File: config.mk
export PLATFORM = ihp-sg13g2
export DESIGN_NAME = dtc_cmd_tx
export DESIGN_NICKNAME = d
export VERILOG_FILES = /design/src/rtl/dtc_cmd_tx.sv
export SDC_FILE = /design/constraint.sdc
export NUM_CORES = 1
export LEC_CHECK = 0
export BUFFER_PORTS_ARGS = -buffer_cell sg13g2_buf_4
export CORE_ASPECT_RATIO = 2
export CORE_MARGIN = 20
export CORE_UTILIZATION = 58
export CTS_BUF_LIST = sg13g2_buf_8
export CTS_CLUSTER_SIZE = 7
export DETAILED_ROUTE_END_ITERATION = 16
export PLACE_DENSITY = 0.95
export SLEW_MARGIN = 20
export SYNTH_ARGS = -nofsm -noshare
export SYNTH_HDL_FRONTEND = slang
export SYNTH_SLANG_ARGS = --single-unit
File: constraint.sdc
create_clock -name dtc_clk -period 1.62 [get_ports dtc_clk]
set_input_delay 0.162 -clock dtc_clk [delete_from_list [all_inputs] [get_ports dtc_clk]]
set_output_delay 0.162 -clock dtc_clk [all_outputs]
set_load 0.1 [all_outputs]
File: src/rtl/dtc_cmd_tx.sv
`default_nettype none
// ============================================================================
// Module   : dtc_cmd_tx
// Purpose  : DTC link command/trigger serializer. Pended L0/L1 triggers win
//            over host commands at frame boundaries. Optional parity bit is
//            compiled in with DTC_CMD_TX_PARITY_EN.
// Revision : 1.0
// ============================================================================
module dtc_cmd_tx #(
    parameter int GUARD_BITS = 2
) (
    input  logic        dtc_clk,
    input  logic        rst_n,
    input  logic        trig_l0_req,
    input  logic        trig_l1_req,
    input  logic        cmd_valid,
    output logic        cmd_ready,
    input  logic [3:0]  cmd_code,
    input  logic [31:0] cmd_address,
    input  logic [31:0] cmd_data,
    output logic        dtc_trig,
    output logic        busy,
    output logic        trig_drop,
    output logic        cmd_err
);

    typedef enum logic [2:0] {
        ST_IDLE  = 3'd0,
        ST_START = 3'd1,
        ST_CODE  = 3'd2,
        ST_ADDR  = 3'd3,
        ST_DATA  = 3'd4,
        ST_PAR   = 3'd5,
        ST_GUARD = 3'd6
    } state_t;

    localparam logic [3:0] C_CODE_L0    = 4'h1;
    localparam logic [3:0] C_CODE_L1    = 4'h2;
    localparam logic [3:0] C_CODE_WRITE = 4'h9;
    localparam logic [3:0] C_CODE_READ  = 4'hA;
    localparam logic [5:0] C_GUARD_LAST = 6'(GUARD_BITS - 1);
`ifdef DTC_CMD_TX_PARITY_EN
    localparam state_t     C_TAIL_ST    = ST_PAR;
`else
    localparam state_t     C_TAIL_ST    = ST_GUARD;
`endif

    state_t      state_q;
    logic [5:0]  cnt_q;
    logic [3:0]  code_q;
    logic [31:0] addr_q;
    logic [31:0] data_q;
    logic        l0_pend_q;
    logic        l1_pend_q;
    logic        trig_q;
    logic        busy_q;
    logic        drop_q;
    logic        err_q;
`ifdef DTC_CMD_TX_PARITY_EN
    logic        par_q;
`endif

    logic arb;
    logic hs;
    logic legal;
    logic sel_l0;
    logic sel_l1;
    logic sel_cmd;
    logic l0_pend_d;
    logic l1_pend_d;
    logic drop_d;
    logic bit_d;

    assign cmd_ready = (state_q == ST_IDLE) && !l0_pend_q && !l1_pend_q;
    assign dtc_trig  = trig_q;
    assign busy      = busy_q;
    assign trig_drop = drop_q;
    assign cmd_err   = err_q;

    // Arbitration also runs on the last guard bit so pended triggers chain
    // onto the previous frame with no idle cycle in between.
    always_comb begin
        hs        = cmd_valid && cmd_ready;
        legal     = (cmd_code >= 4'h3) && (cmd_code <= 4'hA);
        arb       = (state_q == ST_IDLE) || ((state_q == ST_GUARD) && (cnt_q == 6'd0));
        sel_l0    = arb && (l0_pend_q || (!l1_pend_q && !hs && trig_l0_req));
        sel_l1    = arb && !sel_l0 && (l1_pend_q || (!hs && trig_l1_req));
        sel_cmd   = hs && legal;
        l0_pend_d = sel_l0 ? (l0_pend_q && trig_l0_req) : (l0_pend_q || trig_l0_req);
        l1_pend_d = sel_l1 ? (l1_pend_q && trig_l1_req) : (l1_pend_q || trig_l1_req);
        drop_d    = (trig_l0_req && l0_pend_q && !sel_l0) ||
                    (trig_l1_req && l1_pend_q && !sel_l1);
    end

    always_comb begin
        bit_d = 1'b0;
        case (state_q)
            ST_START: bit_d = 1'b1;
            ST_CODE:  bit_d = code_q[cnt_q[1:0]];
            ST_ADDR:  bit_d = addr_q[cnt_q[4:0]];
            ST_DATA:  bit_d = data_q[cnt_q[4:0]];
`ifdef DTC_CMD_TX_PARITY_EN
            ST_PAR:   bit_d = par_q;
`endif
            default:  bit_d = 1'b0;
        endcase
    end

    // state_q names the field driven at the next edge; line and busy follow it
    always_ff @(posedge dtc_clk or negedge rst_n) begin
        if (!rst_n) begin
            state_q   <= ST_IDLE;
            cnt_q     <= 6'd0;
            code_q    <= 4'h0;
            addr_q    <= 32'h0;
            data_q    <= 32'h0;
            l0_pend_q <= 1'b0;
            l1_pend_q <= 1'b0;
            trig_q    <= 1'b0;
            busy_q    <= 1'b0;
            drop_q    <= 1'b0;
            err_q     <= 1'b0;
`ifdef DTC_CMD_TX_PARITY_EN
            par_q     <= 1'b0;
`endif
        end else begin
            trig_q    <= bit_d;
            busy_q    <= (state_q != ST_IDLE);
            drop_q    <= drop_d;
            err_q     <= hs && !legal;
            l0_pend_q <= l0_pend_d;
            l1_pend_q <= l1_pend_d;
`ifdef DTC_CMD_TX_PARITY_EN
            if (state_q == ST_START) begin
                par_q <= 1'b0;
            end else if ((state_q == ST_CODE) || (state_q == ST_ADDR) || (state_q == ST_DATA)) begin
                par_q <= par_q ^ bit_d;
            end
`endif
            case (state_q)
                ST_IDLE, ST_GUARD: begin
                    if ((state_q == ST_GUARD) && (cnt_q != 6'd0)) begin
                        cnt_q <= cnt_q - 6'd1;
                    end else if (sel_l0) begin
                        state_q <= ST_START;
                        code_q  <= C_CODE_L0;
                    end else if (sel_l1) begin
                        state_q <= ST_START;
                        code_q  <= C_CODE_L1;
                    end else if (sel_cmd) begin
                        state_q <= ST_START;
                        code_q  <= cmd_code;
                        addr_q  <= cmd_address;
                        data_q  <= cmd_data;
                    end else begin
                        state_q <= ST_IDLE;
                    end
                end
                ST_START: begin
                    state_q <= ST_CODE;
                    cnt_q   <= 6'd3;
                end
                ST_CODE: begin
                    if (cnt_q != 6'd0) begin
                        cnt_q <= cnt_q - 6'd1;
                    end else if ((code_q == C_CODE_READ) || (code_q == C_CODE_WRITE)) begin
                        state_q <= ST_ADDR;
                        cnt_q   <= 6'd31;
                    end else begin
                        state_q <= C_TAIL_ST;
                        cnt_q   <= C_GUARD_LAST;
                    end
                end
                ST_ADDR: begin
                    if (cnt_q != 6'd0) begin
                        cnt_q <= cnt_q - 6'd1;
                    end else if (code_q == C_CODE_WRITE) begin
                        state_q <= ST_DATA;
                        cnt_q   <= 6'd31;
                    end else begin
                        state_q <= C_TAIL_ST;
                        cnt_q   <= C_GUARD_LAST;
                    end
                end
                ST_DATA: begin
                    if (cnt_q != 6'd0) begin
                        cnt_q <= cnt_q - 6'd1;
                    end else begin
                        state_q <= C_TAIL_ST;
                        cnt_q   <= C_GUARD_LAST;
                    end
                end
                ST_PAR: begin
                    state_q <= ST_GUARD;
                    cnt_q   <= C_GUARD_LAST;
                end
                default: begin
                    state_q <= ST_IDLE;
                    cnt_q   <= 6'd0;
                end
            endcase
        end
    end

endmodule
`default_nettype wire

; Word-level counts from Yosys, hierarchy flattened
; Index checks and enable logic that the tools add are counted.
[totals]
reg_bits = 83
latch_bits = 0
ramBits = 0
rom_bits = 0
inputBits = 73
output_inout_bits = 5
memories = 0
[classes]
addsub = 1
mul = 0
div_mod_pow = 0
n_lt_le_gt_ge = 4
eq_ne = 13
shift = 0
mux = 29
n_bitwise = 3
n_reduce_logical = 40
[op_table]
columns = op, n
row1 = 6-bit case mux with 6 select lines, 1
row2 = 6-bit 2-to-1 mux, 4
row3 = 1-bit logical AND, 18
row4 = 3-bit case mux with 6 select lines, 1
row5 = 3-bit 2-to-1 mux, 5
row6 = 4-bit 2-to-1 mux, 3
row7 = 1-bit binary-select mux with 5-bit select, 2
row8 = 5-bit 2-to-1 mux, 2
row9 = 2-bit inequality test (second input constant), 5
row10 = 3-bit equality test (second input constant), 3
row11 = 4-bit equality test (second input constant), 2
row12 = 1-bit 2-to-1 mux, 8
row13 = 1-bit logical OR, 7
row14 = 3-bit by 2-bit equality test with 1-bit output (second input constant), 2
row15 = 1-bit zero test, 6
row16 = 6-bit zero test, 1
row17 = 5-bit by 6-bit less-than comparator with 1-bit output (second input constant), 1
row18 = 3-bit nonzero test, 2
row19 = 6-bit nonzero test, 1
row20 = 6-bit by 1-bit subtractor with 6-bit output (second input constant), 1
row21 = 5-bit AND reduction, 1
row22 = 4-bit by 2-bit >= comparator with 1-bit output (second input constant), 1
row23 = 4-bit <= comparator (second input constant), 1
row24 = 1-bit case mux with 4 select lines, 1
row25 = other kinds (9), 11

; Logic depth before layout (Yosys ltp)
; Gate-level depths: netlist of the first run.
[logic_depth]
word_depth = 16
mapped_depth = 9
depth_no_buf = 6

; Worst setup path after synthesis of the first run
; Ideal clock, no wire load.
[synth_path]
path_type = reg-to-reg
from = register cnt_q[0]
to = register code_q[0]
arrival_ns = 1.076
slack_ns = 0.425
stages_incl_launch_ff = 9
n_path_buf = 3
synth_period_minus_slack_ns = 1.195
path_cell_list = dfrbpq_1 -> buf_4 -> or3_1 -> buf_2 -> nor4_1 -> o21ai_1 -> buf_4 -> or3_1 -> a21o_1
[synth_via]
elab_chain_cells = 9
[synth_rtl]
columns = element, line
row1 = "start, declared", 49  ; logic [5:0] cnt_q;
row2 = "start signal, assigned", 143  ; cnt_q <= cnt_q - 6'd1;
row3 = "start signal, assigned", 165  ; cnt_q <= cnt_q - 6'd1;
row4 = "start signal, assigned", 176  ; cnt_q <= cnt_q - 6'd1;
row5 = 6-bit zero test, 85  ; arb = (state_q == ST_IDLE) || ((state_q == ST_GUARD) && (cnt_q == 6'd0));
row6 = 1-bit logical AND, 85
row7 = 1-bit logical OR, 85
row8 = 1-bit logical AND, 86  ; sel_l0 = arb && (l0_pend_q || (!l1_pend_q && !hs && trig_l0_req));
row9 = 1-bit zero test, 87  ; sel_l1 = arb && !sel_l0 && (l1_pend_q || (!hs && trig_l1_req));
row10 = 1-bit logical AND (2 in series), 87
row11 = 3-bit nonzero test (no source line) or 4-bit 2-to-1 mux (tied branches), --
row12 = 3-bit AND reduction (no source line) or 4-bit 2-to-1 mux (tied branches), --
row13 = "end signal, assigned", 152  ; code_q <= cmd_code;
row14 = "end, declared", 50  ; logic [3:0] code_q;
; Parallel ways exist; a longest one is shown, timed or not.
; A chain may end at the register's enable or synchronous reset.

; Worst setup path in the final report of the first run
[layout_path]
from = register cnt_q[1]
to = register cnt_q[4]
[layout_via]
elab_chain_cells = 3
[layout_rtl]
columns = element, line
row1 = 6-bit by 1-bit subtractor with 6-bit output or 6-bit nonzero test (tied branches), --
row2 = "6-bit 2-to-1 mux, or another cell as far along", 186  ; if (cnt_q != 6'd0) begin
row3 = 6-bit case mux with 6 select lines or 2-bit inequality test (tied branches), --
; Parallel ways exist; a longest one is shown, timed or not. The select of a mux whose other input is x is not followed.

==> flow_summary.yaml, run 1 <==
sta:
  hold_slack_ps: 116.6
  rsz0062_at_grt: "no"
  max_freq_mhz: 683.9
  finalCritPeriodShare: 0.9026
  drv_slew: 0
  worst_pin_slew_ps: 373.1
  drv_fanout: 1
  clock_skew_ps: 3.624
  setup_tns_ps: 0
  setup_viol: 0
  fin_crit_ps: 1462
  relSlewSlack: 0.8512
  hold_viol: 0
route:
  drc: 0
  route.vias.total: 3186
  vias_per_cell: 6.529
  drt_wl_total_um: 14760
  wl_per_cell_um: 30.25
  drt_iter0_drc: 253
  dr.pass1.iters: 4
  drtAntennaViolNets: 0
worst_setup_path:
  r2r_start: "cnt_q[1]$_DFFE_PN0P_"
  cp.arrival_ps: 1560
  reg2reg_depth: 6
  worst_setup_path_end_kind: "register"
  cp.required_ps: 1720
  r2r_setup_slack_ps: 160
  crit_type: "reg -> reg"
  r2r_end: "cnt_q[4]$_DFFE_PN0P_"
  crit_path_start_kind: "register"
  worstPathMaxFanout: 8
logic_synthesis:
  ys_seq_area_frac: 0.5224
  synth-seq-cells: 83
  postSynthCellCount: 357
  syn_nets: 430
  syn_avg_cell_area_um2: 21.80
  synth_area_um2: 7784
  yosysWarnings: 1
  synth.distinct_cells: 29
die:
  start_util: 0.6008
  io_pins: 78
  n_tap_cell: 0
  dieArea_um2: 24850
  rows: 42
  die_h_um: 203.8
  core_area_um2: 12950
  die_w_um: 121.9
cells_and_area:
  nNetsFinal: 550
  area_growth_pct: 19.77
  drive_above_1_share: 0.2152
  fillers: 550
  diodes: 0
power_and_ir_drop:
  p_switching_mw: 1.441
  clkPwrFrac: 0.218
  power_report.internal_total_mw: 4.607
  p_per_area_nw_per_um2: 648.8
  pwr-share-comb: 0.260
  vdd_drop_max_v: 0.006692
  p_leak_nw: 300.2
  total_power_mw: 6.048
  sw_frac_of_total: 0.2382
  p_seq_frac: 0.522
global_routing:
  grt_overflow_total: 0
  grt_pass1_wl_um: 23090
  grtUsageTotal: 0.08684
  antenna_found_initial: 0
  grt_pass1_vias: 3256
  grt_start_max_net_pins: 17
clock_network:
  clk_path_buf_depth: 2
  cts_tree: "built"
  cts_buffers: 17
  postCtsHoldBufs: 0
  clkSinkCount: 83
  clock_latency_ps: 230
  cts_max_level: 4
  ctsResizeCount: 0
  cts-root-buf: "buf_8"
  clk_pin_slew_ps: 30
  cts_setup_buffers: 0
worst_hold_path:
  min_to: "code_q[3]$_DFFE_PN0P_"
  whs_path_depth: 3
  min_from: "cmd_code[3]"
  hp-class: "in -> reg"
status:
  status: "complete, but fails checks"
  failed_checks: "max-fanout violations"
place:
  dp_hpwl_um: 11710
  gp_congestion: 0.5359
  portBuffers: 77
run:
  cap_viol_max_count: 0
[layout by cell type (no fill, tap or decap), drive strengths merged]
master / instances
mux4: 11
mux2: 77
inv: 27
a21oi: 19
dfrbpq: 83
buf: 145
and2: 1
nand4: 3
nand2b: 11
a21o: 3
a221oi: 4
o21ai: 26
nor2: 22
nand3b: 1
or2: 3
nand2: 19
nor4: 4
nand3: 10
nor3: 6
or3: 5
a22oi: 5
nor2b: 1
xnor2: 2
[kinds of logic (layout without fill, tap and decap cells)]
kind of cell    Yosys count  count (layout)  share of synthesized area
compound gates           57              57                    0.07177
simple gates             86              86                    0.09744
mux                      88              88                     0.2333
buf+inv                  41             172                    0.07133
xor+xnor                  2               2                   0.003730
flops                    83              83                     0.5224
[worst max-delay path, cell delays in order (launching register included)]
cell and delay, ps:
dfrbpq_1 230, or3_1 240, nor4_2 230, o21ai_1 90, o21ai_1 320, o21ai_1 130
a21oi_1 80
[stage by stage]
stage | cell area [um2] | util | setup WS [ps] | instances
5_1_grt | 9322 | 0.7196 | 79.51 | 488
2_1_floorplan | 7784 | - | 424.9 | 357
3_3_place_gp | 8851 | 0.6832 | 294.7 | 458
4_1_cts | 9322 | 0.7196 | 190.8 | 488
3_5_place_dp | 8851 | 0.6832 | 204.0 | 458
6_report | 9322 | 0.7196 | 157.8 | 488
[routing by layer]
layer	wire length, um	global-route usage	up-vias
Metal5	15	0	-
Metal4	1007	0.009961	2
Metal3	5133	0.1092	131
Metal2	8607	0.2420	1445
Metal1	-	-	1608
[synthesized netlist by cell type (all sizes together)]
cell type	count	share of area
xnor2	2	0.0037
nor3	6	0.0079
o21ai	26	0.030
nor2	22	0.021
inv	14	0.0098
a22oi	5	0.0070
mux2	77	0.18
nand2b	11	0.013
buf	27	0.062
nand3b	1	0.0016
and2	1	0.0012
a21oi	19	0.022
dfrbpq	83	0.52
nand2	19	0.018
a21o	3	0.0049
a221oi	4	0.0075
nor4	4	0.0070
mux4	11	0.054
or2	3	0.0035
or3	5	0.0082
nand3	10	0.012
nand4	3	0.0042
nor2b	1	0.0012
[cell type report]
cell class	count	area [um2]	area share
sequential	83	4066	0.4362
multi-input combinational	233	3163	0.3392
timing repair buffer	128	1546	0.1658
clock buffer	17	401.0	0.04301
inverter	14	76.20	0.008174
clock inverter	13	70.76	0.007590
[worst max-delay path by stage]
stage	startpoint	end	slack, ps	cells after the start
after floorplan	cnt_q[0]$_DFFE_PN0P_	code_q[0]$_DFFE_PN0P_	420	8
after global placement	cnt_q[1]$_DFFE_PN0P_	dtc_trig$_DFF_PN0_	290	7
after detailed placement	cnt_q[1]$_DFFE_PN0P_	cnt_q[4]$_DFFE_PN0P_	200	6
after CTS	cnt_q[1]$_DFFE_PN0P_	cnt_q[4]$_DFFE_PN0P_	190	6
after global routing	cnt_q[1]$_DFFE_PN0P_	cnt_q[1]$_DFFE_PN0P_	80	6
final	cnt_q[1]$_DFFE_PN0P_	cnt_q[4]$_DFFE_PN0P_	160	6
[state kept, by name (all words and copies together), names as in the netlist]
register	count
busy	1
state_q	3
code_q	4
cnt_q	6
dtc_trig	1
trig_drop	1
l1_pend_q	1
cmd_err	1
addr_q	32
data_q	32
l0_pend_q	1
[power groups by stage]
stage / clock network (mW) / registers, mW / logic (mW)
global placement: 0 / 3.17 / 1.52
finish: 1.32 / 3.16 / 1.57
floorplan: 0 / 3.19 / 1.17
global route: 1.43 / 3.17 / 1.69
detailed placement: 0 / 3.18 / 1.55
CTS: 1.34 / 3.15 / 1.56
(Power assumes the default switching activity.)
==> inputs of run 2 (changes only) <==
==> constraint.sdc (replaced) <==
create_clock -name dtc_clk -period 1.62 [get_ports dtc_clk]
set_input_delay 0.324 -clock dtc_clk [delete_from_list [all_inputs] [get_ports dtc_clk]]
set_output_delay 0.324 -clock dtc_clk [all_outputs]
set_load 0.1 [all_outputs]
==> flow_summary.yaml, run 2 (synthesis results as in run 1) <==
die:
  core_area_um2: 12950
  rows: 42
  io_pins: 78
  n_tap_cell: 0
  start_util: 0.6008
  die_h_um: 203.8
  die_w_um: 121.9
  dieArea_um2: 24850
route:
  vias_per_cell: 6.718
  drt_iter0_drc: 289
  wl_per_cell_um: 30.02
  dr.pass1.iters: 5
  route.vias.total: 3285
  drtAntennaViolNets: 0
  wl_metal3_um: 5221
  drc: 0
  wl_metal4_um: 1207
  drt_wl_total_um: 14680
  routedLengthmetal2_um: 8232
status:
  status: "complete, but fails checks"
  failed_checks: "max-fanout violations"
clock_network:
  clk_path_buf_depth: 2
  postCtsHoldBufs: 0
  cts_tree: "built"
  cts-root-buf: "buf_8"
  ctsResizeCount: 0
  cts_max_level: 4
  cts_buffers: 17
  clkSinkCount: 83
  clk_pin_slew_ps: 30
  clock_latency_ps: 230
  cts_setup_buffers: 0
sta:
  rsz0062_at_grt: "no"
  fin_crit_ps: 1507
  finalCritPeriodShare: 0.9305
  hold_slack_ps: 272.7
  worst_pin_slew_ps: 418.7
  clock_skew_ps: 3.215
  setup_tns_ps: 0
  hold_viol: 0
  setup_viol: 0
  drv_fanout: 1
  relSlewSlack: 0.8330
  drv_slew: 0
  max_freq_mhz: 663.4
place:
  portBuffers: 77
  dp.cells: 459
  gp_congestion: 0.5307
  dp_hpwl_um: 11670
global_routing:
  grtUsageTotal: 0.08515
  grt_start_max_net_pins: 17
  grt_pass1_vias: 3249
  antenna_found_initial: 0
  grt_pass1_wl_um: 22650
  grt_overflow_total: 0
run:
  cap_viol_max_count: 0
worst_setup_path:
  worstPathCellList: "or3_1 -> nor4_2 -> o21ai_1 -> o21ai_1 -> o21ai_1 -> a21oi_1"
  cp.required_ps: 1720
  cpMostUsedCell: "o21ai_1"
  crit_type: "reg -> reg"
  worstPathMaxFanout: 7
  cpMaxStageDelayCell: "o21ai_1"
  crit_path_start_kind: "register"
  cp.arrival_ps: 1610
  reg2reg_depth: 6
  worst_setup_path_end_kind: "register"
  cpPeakStageDelay_ps: 360
power_and_ir_drop:
  vdd_drop_max_v: 0.005257
  p_per_area_nw_per_um2: 650.9
  total_power_mw: 6.068
  p_leak_nw: 304.0
cells_and_area:
  layout.cells.most_common_list: "83 x dfrbpq_1, 80 x buf_4, 77 x mux2_1, 41 x buf_1, 27 x inv_1"
  drive_above_1_share: 0.2188
  diodes: 0
  area_growth_pct: 19.77
  fillers: 527
  final_common_cell: "dfrbpq_1"
  top_regs: "addr_q (32), data_q (32), cnt_q (6)"
  finalNonFillerCells: 489
  nNetsFinal: 551
worst_hold_path:
  whs_path_depth: 2
  hp-class: "reg -> reg"
==> run 2: stage by stage <==
stage,worst slack (ps),utilization,instance area [um2]
after global routing,19.44,0.7196,9322
after global placement,201.1,0.6832,8851
after CTS,167.0,0.7196,9322
final,112.5,0.7196,9322
after detailed placement,138.4,0.6832,8851
after floorplan,424.9,-,7784
==> run 2: per-layer routing <==
layer   global-route usage  vias to the layer above  share of wire
Metal1                   -                     1612              -
Metal2              0.2350                     1481           0.56
Metal3              0.1107                      185           0.36
Metal4            0.007563                        7          0.082
Metal5                   0                        -         0.0011
==> run 2: worst paths after layout <==
kind	from	end	slack (ps)
worst max-delay path	cnt_q[0]$_DFFE_PN0P_	cnt_q[4]$_DFFE_PN0P_	110
worst min-delay path	cnt_q[5]$_DFFE_PN0P_	cnt_q[5]$_DFFE_PN0P_	270
worst max register to register	cnt_q[0]$_DFFE_PN0P_	cnt_q[4]$_DFFE_PN0P_	110
worst min register to register	cnt_q[5]$_DFFE_PN0P_	cnt_q[5]$_DFFE_PN0P_	270
max in group asynchronous	rst_n	data_q[16]$_DFFE_PN0P_	850
min in group asynchronous	rst_n	addr_q[19]$_DFFE_PN0P_	300
==> run 2: critical path: cells and delay by family, from the launching register on <==
| kind | cells | cell delay, ps |
|---|---|---|
| AND/OR/NAND/NOR | 2 | 480 |
| flip-flops | 1 | 210 |
| AO/OA/AOI/OAI | 4 | 700 |
==> run 2: layout make-up <==
| class | count | area [um2] | area share |
|---|---|---|---|
| timing repair buffer | 129 | 1546 | 0.1658 |
| inverter | 14 | 76.20 | 0.008174 |
| multi-input combinational | 233 | 3163 | 0.3392 |
| sequential | 83 | 4066 | 0.4362 |
| clock buffer | 17 | 401.0 | 0.04301 |
| clock inverter | 13 | 70.76 | 0.007590 |
==> run 2: report_power, final <==
group / internal (mW) / total (mW) / switching, mW
clock: 0.787 / 1.32 / 0.531
combinational: 0.790 / 1.60 / 0.814
sequential: 3.03 / 3.14 / 0.119
total: 4.60 / 6.07 / 1.46
==> inputs of run 3 (changes only) <==
Settings changed: CORE_MARGIN 20 to 24, SLEW_MARGIN 20 to 5.
==> flow_summary.yaml, run 3 (synthesis results as in run 1) <==
clock_network:
  clk_pin_slew_ps: 30
  clkSinkCount: 83
  clk_path_buf_depth: 2
  postCtsHoldBufs: 0
  ctsResizeCount: 0
  cts_setup_buffers: 0
  clock_latency_ps: 230
  cts_tree: "built"
  cts-root-buf: "buf_8"
  cts_buffers: 17
  cts_max_level: 4
place:
  dp_hpwl_um: 12720
  gp_congestion: 0.5313
  place_area_um2: 8876
  portBuffers: 77
worst_setup_path:
  crit_path_start_kind: "register"
  r2r_start: "cnt_q[3]$_DFFE_PN0P_"
  r2r_setup_slack_ps: 80
  cp.required_ps: 1720
  r2r_end: "cnt_q[3]$_DFFE_PN0P_"
  crit_type: "reg -> reg"
  worstPathMaxFanout: 7
  worst_setup_path_end_kind: "register"
  reg2reg_depth: 6
  cp.arrival_ps: 1640
status:
  failed_checks: "max-fanout violations"
  status: "complete, but fails checks"
die:
  rows: 42
  io_pins: 78
  die_h_um: 211.8
  start_util: 0.6008
  core_area_um2: 12950
  die_w_um: 129.9
  n_tap_cell: 0
  dieArea_um2: 27520
power_and_ir_drop:
  p_leak_nw: 307.2
  p_per_area_nw_per_um2: 652.5
  vdd_drop_max_v: 0.005638
  sw_frac_of_total: 0.2460
  pwr-share-comb: 0.266
  power_report.internal_total_mw: 4.599
  p_switching_mw: 1.500
  p_seq_frac: 0.516
  clkPwrFrac: 0.218
sta:
  fin_crit_ps: 1535
  drv_fanout: 1
  finalCritPeriodShare: 0.9475
  hold_viol: 0
  max_freq_mhz: 651.5
  worst_pin_slew_ps: 391.1
  relSlewSlack: 0.8440
  setup_viol: 0
  setup_tns_ps: 0
  drv_slew: 0
  rsz0062_at_grt: "no"
  clock_skew_ps: 3.864
cells_and_area:
  diodes: 0
  layout.cells.most_common_list: "84 x buf_4, 83 x dfrbpq_1, 77 x mux2_1, 37 x buf_1, 27 x inv_1"
  top_regs: "addr_q (32), data_q (32), cnt_q (6)"
  final_common_cell: "buf_4"
  final_cell_area_um2: 9348
  fillers: 501
  area_growth_pct: 20.09
  nNetsFinal: 549
  drive_above_1_share: 0.2238
global_routing:
  grt_pass1_vias: 3330
  grt_start_max_net_pins: 17
  grt_overflow_total: 0
  grt_pass1_wl_um: 24440
  grtUsageTotal: 0.08152
  antenna_found_initial: 0
route:
  vias_per_cell: 6.795
  drtAntennaViolNets: 0
  drt_wl_total_um: 16110
  drt_iter0_drc: 403
  drc: 0
  wl_per_cell_um: 33.07
  dr.pass1.iters: 4
  route.vias.total: 3309
worst_hold_path:
  min_to: "data_q[26]$_DFFE_PN0P_"
  hp-class: "in -> reg"
  min_from: "cmd_data[26]"
  whs_path_depth: 2
run:
  cap_viol_max_count: 0
==> run 3: changes by cell type in the layout (fill, tap and decap cells not counted), sizes merged <==
cell  before  now
buf      146  144
==> run 3: area by class of cell <==
| type | count | area (um2) | area share |
|---|---|---|---|
| clock inverters | 13 | 70.76 | 0.007570 |
| inverters | 14 | 76.20 | 0.008152 |
| multi-input cells | 233 | 3163 | 0.3383 |
| clock buffers | 17 | 401.0 | 0.04290 |
| flip-flops and latches | 83 | 4066 | 0.4350 |
| repair buffers | 127 | 1571 | 0.1681 |
==> run 3: power by group through the flow <==
stage	Combinational [mW]	Clock, mW	Sequential [mW]
after floorplan	1.17	0	3.19
after global placement	1.51	0	3.16
after detailed placement	1.56	0	3.17
after CTS	1.59	1.34	3.15
after global routing	1.72	1.42	3.16
final	1.62	1.33	3.15
==> run 3: worst max-delay path, cell delays in order (launching register included) <==
cell and delay, ps:
dfrbpq_1 240, or3_1 250, nor4_2 220, o21ai_1 110
o21ai_1 330, o21ai_1 150, a21oi_1 100
==> run 3: layer usage <==
layer	routed length (um)	vias to the layer above	track usage
Metal1	-	1601	-
Metal2	9283	1497	0.2380
Metal3	5484	200	0.09942
Metal4	1282	11	0.006972
Metal5	56	-	0
==> run 3: worst max-delay path by stage <==
stage | slack (ps) | from | to | cells past startpoint
finish | 80 | cnt_q[3]$_DFFE_PN0P_ | cnt_q[3]$_DFFE_PN0P_ | 6
global placement | 250 | cnt_q[3]$_DFFE_PN0P_ | code_q[0]$_DFFE_PN0P_ | 6
floorplan | 420 | cnt_q[0]$_DFFE_PN0P_ | code_q[0]$_DFFE_PN0P_ | 8
global route | 20 | cnt_q[3]$_DFFE_PN0P_ | cnt_q[3]$_DFFE_PN0P_ | 6
CTS | 140 | cnt_q[3]$_DFFE_PN0P_ | cnt_q[3]$_DFFE_PN0P_ | 6
detailed placement | 160 | cnt_q[3]$_DFFE_PN0P_ | cnt_q[4]$_DFFE_PN0P_ | 6
==> run 3: per-stage QoR <==
| step | power (mW) | hold WS [ps] | instances | util | setup slack, ps |
|---|---|---|---|---|---|
| 4_1_cts | 6.080 | 268.1 | 487 | 0.7216 | 138.8 |
| 2_1_floorplan | 4.351 | 251.4 | 357 | - | 424.9 |
| 3_3_place_gp | 4.672 | 265.9 | 457 | 0.6852 | 248.4 |
| 5_1_grt | 6.306 | 253.6 | 487 | 0.7216 | 18.22 |
| 3_5_place_dp | 4.732 | 292.0 | 457 | 0.6852 | 158.2 |
| 6_report | 6.099 | 283.9 | 487 | 0.7216 | 84.99 |
